[src/rtl/ring_counter_n.sv]
`default_nettype none
// ============================================================================
//  Module      : ring_counter_n
//  Description : Parametrised ring / Johnson (twisted-ring) counter with
//                bidirectional stepping, cycle-position tracking, a wrap
//                pulse, and illegal-state detection with optional
//                self-correction.
//  Revision    : 1.0 - initial release
// ----------------------------------------------------------------------------
//  Parameters
//    WIDTH        counter width (>= 2)
//    SELF_CORRECT 1: an illegal state is replaced by the mode's reset pattern
//                    on the next enabled step; 0: it is only flagged
//    PW           width of pos, $clog2(2*WIDTH) (derived, not overridable)
//  Ports
//    clk      in   rising-edge clock
//    clr      in   synchronous active-high reset
//    en       in   step enable
//    load     in   parallel load of init and mode
//    dir      in   0 = shift toward MSB, 1 = shift toward LSB
//    johnson  in   mode latched on load (0 = ring, 1 = Johnson)
//    init     in   load value
//    count    out  counter state
//    pos      out  step index within the period, signed by direction
//    wrap     out  one-cycle pulse when pos wraps
//    err      out  count is illegal for the latched mode
// ============================================================================
module ring_counter_n #(
    parameter int WIDTH        = 4,
    parameter bit SELF_CORRECT = 1'b1,
    localparam int PW          = $clog2(2 * WIDTH)
) (
    input  logic             clk,
    input  logic             clr,
    input  logic             en,
    input  logic             load,
    input  logic             dir,
    input  logic             johnson,
    input  logic [WIDTH-1:0] init,
    output logic [WIDTH-1:0] count,
    output logic [PW-1:0]    pos,
    output logic             wrap,
    output logic             err
);

    // Last pos value of each mode's period (P-1).
    localparam logic [PW-1:0] RING_LAST = PW'(WIDTH - 1);
    localparam logic [PW-1:0] JOHN_LAST = PW'(2 * WIDTH - 1);

    localparam logic [WIDTH-1:0] ONE_HOT_RESET = WIDTH'(1);

    logic [WIDTH-1:0] count_q, count_d;
    logic [PW-1:0]    pos_q,   pos_d;
    logic             wrap_q,  wrap_d;
    logic             err_q,   err_d;
    logic             jmode_q, jmode_d;

    logic [WIDTH-1:0] shifted;
    logic [PW-1:0]    last;

    // Ring: any nonzero value. Johnson: 0*1* or 1*0*. A value v is of the
    // form 0*1* exactly when v & (v+1) == 0 (including all-0 and all-1);
    // 1*0* is the same test applied to ~v.
    function automatic logic is_legal(input logic [WIDTH-1:0] v,
                                      input logic             jm);
        logic [WIDTH-1:0] nv;
        nv = ~v;
        if (jm) begin
            is_legal = ((v & (v + WIDTH'(1))) == '0) ||
                       ((nv & (nv + WIDTH'(1))) == '0);
        end else begin
            is_legal = (v != '0);
        end
    endfunction

    // Rotation; in Johnson mode the bit fed back is inverted.
    always_comb begin
        shifted = count_q;
        if (dir == 1'b0) begin
            shifted = {count_q[WIDTH-2:0], count_q[WIDTH-1] ^ jmode_q};
        end else begin
            shifted = {count_q[0] ^ jmode_q, count_q[WIDTH-1:1]};
        end
    end

    assign last = jmode_q ? JOHN_LAST : RING_LAST;

    always_comb begin
        count_d = count_q;
        pos_d   = pos_q;
        wrap_d  = 1'b0;
        err_d   = err_q;
        jmode_d = jmode_q;

        if (clr) begin
            count_d = ONE_HOT_RESET;
            pos_d   = '0;
            err_d   = 1'b0;
            jmode_d = 1'b0;
        end else if (load) begin
            count_d = init;
            pos_d   = '0;
            err_d   = ~is_legal(init, johnson);
            jmode_d = johnson;
        end else if (en) begin
            if (err_q && SELF_CORRECT) begin
                count_d = jmode_q ? '0 : ONE_HOT_RESET;
                pos_d   = '0;
                err_d   = 1'b0;
            end else begin
                count_d = shifted;
                err_d   = ~is_legal(shifted, jmode_q);
                if (dir == 1'b0) begin
                    wrap_d = (pos_q == last);
                    pos_d  = (pos_q == last) ? '0 : pos_q + PW'(1);
                end else begin
                    wrap_d = (pos_q == '0);
                    pos_d  = (pos_q == '0) ? last : pos_q - PW'(1);
                end
            end
        end
    end

    always_ff @(posedge clk) begin
        if (clr) begin
            count_q <= ONE_HOT_RESET;
            pos_q   <= '0;
            wrap_q  <= 1'b0;
            err_q   <= 1'b0;
            jmode_q <= 1'b0;
        end else begin
            count_q <= count_d;
            pos_q   <= pos_d;
            wrap_q  <= wrap_d;
            err_q   <= err_d;
            jmode_q <= jmode_d;
        end
    end

    assign count = count_q;
    assign pos   = pos_q;
    assign wrap  = wrap_q;
    assign err   = err_q;

endmodule
`default_nettype wire

[config.mk]
export PLATFORM = ihp-sg13g2
export DESIGN_NAME = ring_counter_n
export DESIGN_NICKNAME = d
export VERILOG_FILES = /design/src/rtl/ring_counter_n.sv
export SDC_FILE = /design/constraint.sdc
export NUM_CORES = 1
export LEC_CHECK = 0
export BUFFER_PORTS_ARGS = -buffer_cell sg13g2_buf_2
export CORE_MARGIN = 18
export CORE_UTILIZATION = 25
export DETAILED_ROUTE_END_ITERATION = 8
export PLACE_DENSITY = 0.4
export SETUP_SLACK_MARGIN = 0.15
export SYNTH_ARGS = -nofsm -noshare
export SYNTH_HDL_FRONTEND = slang
export SYNTH_SLANG_ARGS = --single-unit
[constraint.sdc]
create_clock -name clk -period 1.3 [get_ports clk]
set_clock_uncertainty 0.2 [all_clocks]
set_input_delay 0.26 -clock clk [delete_from_list [all_inputs] [get_ports clk]]
set_output_delay 0.26 -clock clk [all_outputs]
set_load 0.01 [all_outputs]
==> results of run 1 <==
==> flip-flops by register name, indices dropped and copies added (netlist names) <==
signal and count:
wrap 1, err 1, pos 3, jmode_q 1, count 4
==> worst register-to-register path, stage by stage, from the launching register on <==
cell,delay (ns)
dfrbpq_1,0.26
nand3b_1,0.14
o21ai_1,0.07
mux2_1,0.18
a21o_1,0.10
==> power groups by stage <==
stage / Sequential (mW) / Combinational, mW / Clock, mW
3_5_place_dp: 0.453 / 0.110 / 0
3_3_place_gp: 0.453 / 0.112 / 0
4_1_cts: 0.448 / 0.110 / 0.163
6_report: 0.450 / 0.110 / 0.151
5_1_grt: 0.452 / 0.123 / 0.176
2_1_floorplan: 0.452 / 0.0754 / 0
==> cell families (layout without fill, tap and decap cells) <==
logic type      after synthesis  after routing  synth area share, %
compound gates               21             21                 16.8
xor+xnor                      3              3                 3.30
simple gates                 39             39                 25.6
flops                        10             10                 37.1
mux                           6              6                 8.52
buf+inv                       9             31                 8.24
other cells                   1             10                0.549
==> layer usage <==
metal	vias up	routed length [µm]	GRT usage [%]
Metal4	0	10	0
Metal1	379	-	-
Metal2	311	1400	8.45
Metal3	4	1270	5.22
Metal5	-	0	0
==> cells in the final DEF (no fill, tap or decap), drive strengths merged <==
cell,n
buf,26
nor2,11
tiehi,10
dfrbpq,10
a21oi,9
nor3,9
mux2,6
inv,5
a221oi,4
o21ai,4
nand2b,4
nand2,4
nor2b,3
a22oi,3
or2,2
xor2,2
nand3,1
xnor2,1
and3,1
nand3b,1
a21o,1
and2,1
nor4,1
nand4,1
==> cell type report <==
type / instances / area, µm²
Clock buffer: 3 / 43.5
Fill cell: 346 / 3350
Inverter: 5 / 27.2
Multi-Input combinational cell: 69 / 715
Sequential cell: 10 / 494
Tie cell: 10 / 72.6
Timing Repair Buffer: 23 / 200
==> synth_stat cells (all sizes together) <==
cell type,number
nor3,9
xnor2,1
a22oi,3
nand3b,1
a221oi,4
a21oi,9
inv,5
and3,1
nand4,1
dfrbpq,10
nor2,11
a21o,1
nor2b,3
xor2,2
or2,2
buf,4
nand2,4
nand3,1
mux2,6
nand2b,4
o21ai,4
and2,1
nor4,1
tiehi,1
==> path summary, 6_finish.rpt <==
kind / start / end / slack (ns) / cells after the start
worst max register to register: pos[0] / pos[2] / 0.24 / 4
worst max-delay path: pos[0] / pos[2] / 0.24 / 4
worst min-delay path: clr / count[2] / 0.07 / 2
worst min register to register: jmode_q / jmode_q / 0.14 / 2
==> through the flow <==
step	instances	setup WS (ns)
finish	120	0.235
global route	120	0.173
CTS	120	0.201
detailed placement	117	0.139
global placement	117	0.130
floorplan	98	0.213
==> impl_metrics.toml, run 1 <==
[outcome]
outcome = "complete, no violations"

[setup_path]
worst-path-buf-inv = 0
cp_data_arrival_time_ns = 0.92
end_kind = "register"
cp_slowest_stage_delay_ns = 0.26
cpMaxStageDelayCell = "dfrbpq_1"
path_cells = "nand3b_1, o21ai_1, mux2_1, a21o_1"
path_delay_family = "flip-flops"
path_max_fanout = 7
cp.required_ns = 1.16
path_class = "reg2reg"
start_kind = "register"

[yosys]
ys_seq_elements = 10
synth_cell_types = 27
yosysSeqAreaShare_pct = 37.1
synthTopCellsByArea = "dfrbpq_1 (37%), a21oi_1 (6.2%), nor3_1 (6.2%), nor2_1 (6.0%), mux2_1 (5.5%)"
netlist_area_um2 = 1320
yosys_warnings = 1
synth_top_area_share_pct = 37.1
synthCells = 89
avgSynthCellArea_um2 = 14.8
synth_top_area_cell = "dfrbpq_1"

[clock_tree]
cts_inserted_buffers = 3
root_buffer = "buf_4"
postCtsSetupRepairBufs = 0
clkLatencyLatePin_ns = 0.17
cts_max_level = 1
cts_resized = 0
postCtsHoldBufs = 0
path_clk_slew_ns = 0.04
numClockSinks = 10
cts_tree = "built"
clockBufferDepth = 2

[routing]
avgRoutedWirePerCell_um = 22.3
drt_first_pass_iters = 3
drc = 0
ant_nets = 0
wl_mm = 2.68
drt_iter0_drc = 48
vias_per_cell = 5.78
route.vias.total = 694

[sta]
fin_crit_sh_pct = 81.9
period_minus_slack_ns = 1.06
rsz0062_at_grt = "false"
hold_viol = 0
hold_slack_ns = 0.0654
max-slew-margin-rel_pct = 93.2
fmax_mhz = 939
worst_pin_slew_ns = 0.172
drv_slew = 0
finalSetupViolations = 0
fin_setup_tns_ns = 0
drv_fanout = 0

[power_and_ir_drop]
p_leak_nw = 213
power.switching_mw = 0.138
seqPwrFrac_pct = 63.3
p_int_mw = 0.573
p_sw_share_pct = 19.4
finalPower_mw = 0.711
p_per_area_nw_per_um2 = 458
p_comb_share_pct = 15.4
clkPwrFrac_pct = 21.3
vdd_drop_max_v = 0.00429

[die]
die_x_um = 109
die_y_um = 109
taps = 0
start_util_pct = 27.0
fp-row-count = 18
dieArea_um2 = 11800
ioPinCount = 19
coreArea_um2 = 4900

[global_route]
grt_max_degree = 9
grt_use_total_pct = 3.31
overflow = 0
grt_first_pass_wirelength_mm = 4.37
grt_pass1_vias = 707
antenna_found_initial = 0

[place]
gp_congestion = 0.486
port_buffers = 18
dp_hpwl_mm = 2.13
post_dp_cell_area_um2 = 1500

[cells_and_area]
final_area_um2 = 1550
final_util_pct = 31.7
layout-drive-gt1-share_pct = 20.8
syn2layout_area_growth_pct = 17.4
fin_nets = 132
num_antenna_cells = 0

[hold_path]
hold_class = "in2reg"

[flow_run]
maxCapViolCount = 0
Note: power is estimated with default switching activity, not from simulation.
==> inputs of run 2 (changes only) <==
Clock period 1.3 ns to 1 ns, I/O delays scaled along.
==> impl_metrics.toml, run 2 (synthesis gave the netlist of run 1 again) <==
[sta]
hold_slack_ns = 0.0266
finalSetupViolations = 4
fin_crit_sh_pct = 102
drv_fanout = 0
period_minus_slack_ns = 1.02
hold_viol = 0
worst_slack_ns = -0.0231
max-slew-margin-rel_pct = 93.8
drv_slew = 0
fin_setup_tns_ns = -0.0536
rsz0062_at_grt = "true"
worst_pin_slew_ns = 0.156
fmax_mhz = 977

[routing]
drt_iter0_drc = 49
wl_metal4_um = 86
wl_mm = 3.12
drt_first_pass_iters = 4
drc = 0
ant_nets = 0
vias_per_cell = 5.22
wl_metal2_mm = 1.66
avgRoutedWirePerCell_um = 20.4
dr_wl_metal3_mm = 1.37
route.vias.total = 799

[place]
dp_hpwl_mm = 2.49
post_dp_cell_area_um2 = 1700
pre_cts_ws_ns = -0.0974
gp_congestion = 0.476
dp_cells = 142
port_buffers = 18

[setup_path]
crit_start = "err"
path_max_fanout = 4
start_kind = "register"
rr_startpoint = "count[1]"
path_cells = "buf_1, buf_8, buf_2"
cp.required_ns = 0.60
end_kind = "output port"
cpMaxStageDelayCell = "dfrbpq_2"
cp_slowest_stage_delay_ns = 0.21
cp_data_arrival_time_ns = 0.62
path_class = "reg2out"

[outcome]
outcome = "finished with violations"
violations = "negative setup slack"

[power_and_ir_drop]
p_leak_nw = 191
finalPower_mw = 1.02
p_per_area_nw_per_um2 = 518
vdd_drop_max_v = 0.00715

[cells_and_area]
filler_cell_count = 339
final_cells = 153
num_antenna_cells = 0
multi_input_area_um2 = 762
layout-drive-gt1-share_pct = 33.3
final_util_pct = 40.2
largest_register_ffs = 4
final_common_cell = "buf_1"
final_area_um2 = 1970
layout_common_cells = "buf_1 (27), buf_2 (22), tiehi (10)"
fin_nets = 164
syn2layout_area_growth_pct = 49.2
final-seq-area_um2 = 504

[flow_run]
maxCapViolCount = 0

[clock_tree]
numClockSinks = 10
path_clk_slew_ns = 0.04
cts_inserted_buffers = 3
clockBufferDepth = 2
clkLatencyLatePin_ns = 0.17
cts_tree = "built"
root_buffer = "buf_4"
postCtsHoldBufs = 0
cts_max_level = 1

[global_route]
grt_pass1_vias = 783
grt_first_pass_wirelength_mm = 4.83
grt_max_degree = 7
overflow = 0
grt_use_total_pct = 3.69
antenna_found_initial = 0

[die]
fp-row-count = 18
die_y_um = 109
taps = 0
coreArea_um2 = 4900
ioPinCount = 19
start_util_pct = 27.0
die_x_um = 109
dieArea_um2 = 11800

[hold_path]
hold_start = "init[3]"
hold_class = "in2reg"
## run 2: cell types whose count changed in the layout (fill, tap and decap cells not counted), moves of 4 or more
cell / delta
buf_1: +22
a21oi_1: -4
dfrbpq_1: -6
a21oi_2: +4
dfrbpq_2: +6
buf_2: +4
buf_8: +7
## run 2: final timing paths
check | endpoint | slack [ns] | cells after the start
hold reg to reg | pos[1] | 0.16 | 2
setup / recovery | err | -0.02 | 3
setup reg to reg | count[2] | -0.02 | 5
hold / removal | count[3] | 0.03 | 3
## run 2: what timing repair did
action,in CTS,in global routing
cloned,0,0
setup buffers,3,4
endpoints found under the setup margin,17,18
gates resized for setup,15,12
pin swaps,5,2
## run 2: layout make-up
cell class	instances	area share, %
Clock buffer	4	2.58
Inverter	5	1.38
Multi-Input combinational cell	69	38.7
Sequential cell	10	25.6
Tie cell	10	3.68
Timing Repair Buffer	55	28.1
## run 2: layer usage
metal   track usage, %  part of all wire (%)
Metal5               0                     0
Metal4               0                   2.8
Metal3            5.93                    44
Metal2            9.25                    53
## run 2: critical path: cells and delay by family (launching register included)
family / cells / cell delay, ns
DFF: 1 / 0.21
buffers and inverters: 3 / 0.24
## run 2: power breakdown
| part | switching [mW] | internal, mW |
|---|---|---|
| sequential | 0.0160 | 0.567 |
| clock | 0.0961 | 0.121 |
| combinational | 0.0982 | 0.121 |
==> inputs of run 3 (changes only) <==
Settings changed: BUFFER_PORTS_ARGS -buffer_cell sg13g2_buf_2 to not set, CAP_MARGIN set to 25, CORE_AREA set to 18 18 81 84, CORE_MARGIN 18 to not set, CORE_UTILIZATION 25 to not set, DIE_AREA set to 0 0 99 102, DONT_BUFFER_PORTS set to 1, PLACE_DENSITY 0.4 to 0.46.
==> impl_metrics.toml, run 3 (synthesis gave the netlist of run 1 again) <==
[place]
port_buffers = 0
dp_cells = 115
dp_hpwl_mm = 2.13
gp_congestion = 0.504

[clock_tree]
cts_tree = "built"
cts_max_level = 1
path_clk_slew_ns = 0.07
numClockSinks = 10
clkLatencyLatePin_ns = 0.16
clockBufferDepth = 2
postCtsHoldBufs = 3
root_buffer = "buf_2"
cts_inserted_buffers = 3

[routing]
ant_nets = 0
route.vias.total = 745
wl_mm = 2.91
drt_first_pass_iters = 4
drc = 0
drt_iter0_drc = 75
avgRoutedWirePerCell_um = 21.0
vias_per_cell = 5.36

[cells_and_area]
largest_register_ffs = 4
num_antenna_cells = 0
layout-drive-gt1-share_pct = 29.5
layout_common_cells = "buf_1 (23), buf_2 (10), tiehi (10)"
final_common_cell = "buf_1"
fin_nets = 150
syn2layout_area_growth_pct = 43.1
final_util_pct = 47.1
final_cells = 139
filler_cell_count = 258

[setup_path]
rr_startpoint = "count[0]"
cp_slowest_stage_delay_ns = 0.22
timing.reg2reg.setup_slack_ns = -0.06
path_delay_family = "flip-flops"
start_kind = "register"
rr_endpoint = "err"
path_class = "reg2reg"
worst-path-buf-inv = 0
path_max_fanout = 5
cpMaxStageDelayCell = "dfrbpq_2"
end_kind = "register"
cp_data_arrival_time_ns = 0.89
path_cells = "mux2_1, or2_1, nand4_1, a221oi_1"
worstRegToRegCells = 4
cp.required_ns = 0.83

[outcome]
violations = "negative hold slack, negative setup slack"
outcome = "finished with violations"

[die]
taps = 0
ioPinCount = 19
coreArea_um2 = 4010
die_y_um = 102
fp-row-count = 17
dieArea_um2 = 10100
start_util_pct = 32.9
die_x_um = 99

[power_and_ir_drop]
vdd_drop_max_v = 0.00408
finalPower_mw = 0.945
p_leak_nw = 142
p_per_area_nw_per_um2 = 500

[sta]
fin_crit_sh_pct = 106
rsz0062_at_grt = "true"
finalSetupViolations = 6
drv_slew = 0
hold_viol = 6
drv_fanout = 0
max-slew-margin-rel_pct = 94.3
period_minus_slack_ns = 1.06
hold_slack_ns = -0.0505
fmax_mhz = 944
worst_pin_slew_ns = 0.143
worst_slack_ns = -0.0595

[global_route]
antenna_found_initial = 0
grt_max_degree = 10
grt_use_total_pct = 4.40
grt_first_pass_wirelength_mm = 4.92
overflow = 0
grt_pass1_vias = 769

[hold_path]
hold_end = "jmode_q"
min_path_cells = 2
hold_start = "load"
hold_class = "in2reg"

[flow_run]
maxCapViolCount = 0
-- run 3: metrics by stage --
| stage | setup TNS [ns] | area [µm²] | setup WS (ns) | hold slack (ns) |
|---|---|---|---|---|
| final | -0.0848 | 1890 | -0.0595 | -0.0505 |
| after CTS | -0.0727 | 1760 | -0.0520 | -0.0549 |
| after floorplan | -0.0243 | 1440 | -0.0243 | 0.0527 |
| after global routing | -0.672 | 1890 | -0.154 | -0.0586 |
| after detailed placement | -0.0542 | 1470 | -0.0539 | 0.0609 |
| after global placement | -0.0651 | 1470 | -0.0651 | 0.0590 |
-- run 3: what timing repair did --
item                                    4_1_cts  5_1_grt
setup buffers                                11        6
pin swaps                                     5        8
endpoints found under the setup margin       17       18
hold endpoints to repair                      7        5
gates resized for setup                      25       15
-- run 3: power breakdown --
group          switching (mW)  internal (mW)
Combinational          0.0799          0.121
Clock                  0.0905         0.0710
Sequential             0.0176          0.565
Total                   0.188          0.757
-- run 3: worst max-delay path by stage --
stage | start | end | slack (ns) | cells past startpoint
finish | count[0] | err | -0.06 | 4
global route | count[0] | err | -0.15 | 4
CTS | count[0] | err | -0.05 | 4
detailed placement | count[0] | err | -0.05 | 4
global placement | count[0] | err | -0.07 | 4
floorplan | dir | pos[2] | -0.02 | 5
-- run 3: per-layer routing --
metal	vias to the layer above	GRT usage, %	routed length [µm]
Metal5	-	0	0
Metal4	0	0	28
Metal3	8	6.28	1170
Metal2	323	11.9	1720
Metal1	414	-	-
-- run 3: area by class of cell --
| class | instances | area, µm² | share of cell area (%) |
|---|---|---|---|
| inverter | 5 | 27.2 | 1.44 |
| sequential | 10 | 506 | 26.8 |
| multi-input combinational | 69 | 767 | 40.6 |
| clock buffer | 4 | 34.5 | 1.82 |
| tie | 10 | 72.6 | 3.84 |
| timing repair buffer | 41 | 483 | 25.5 |
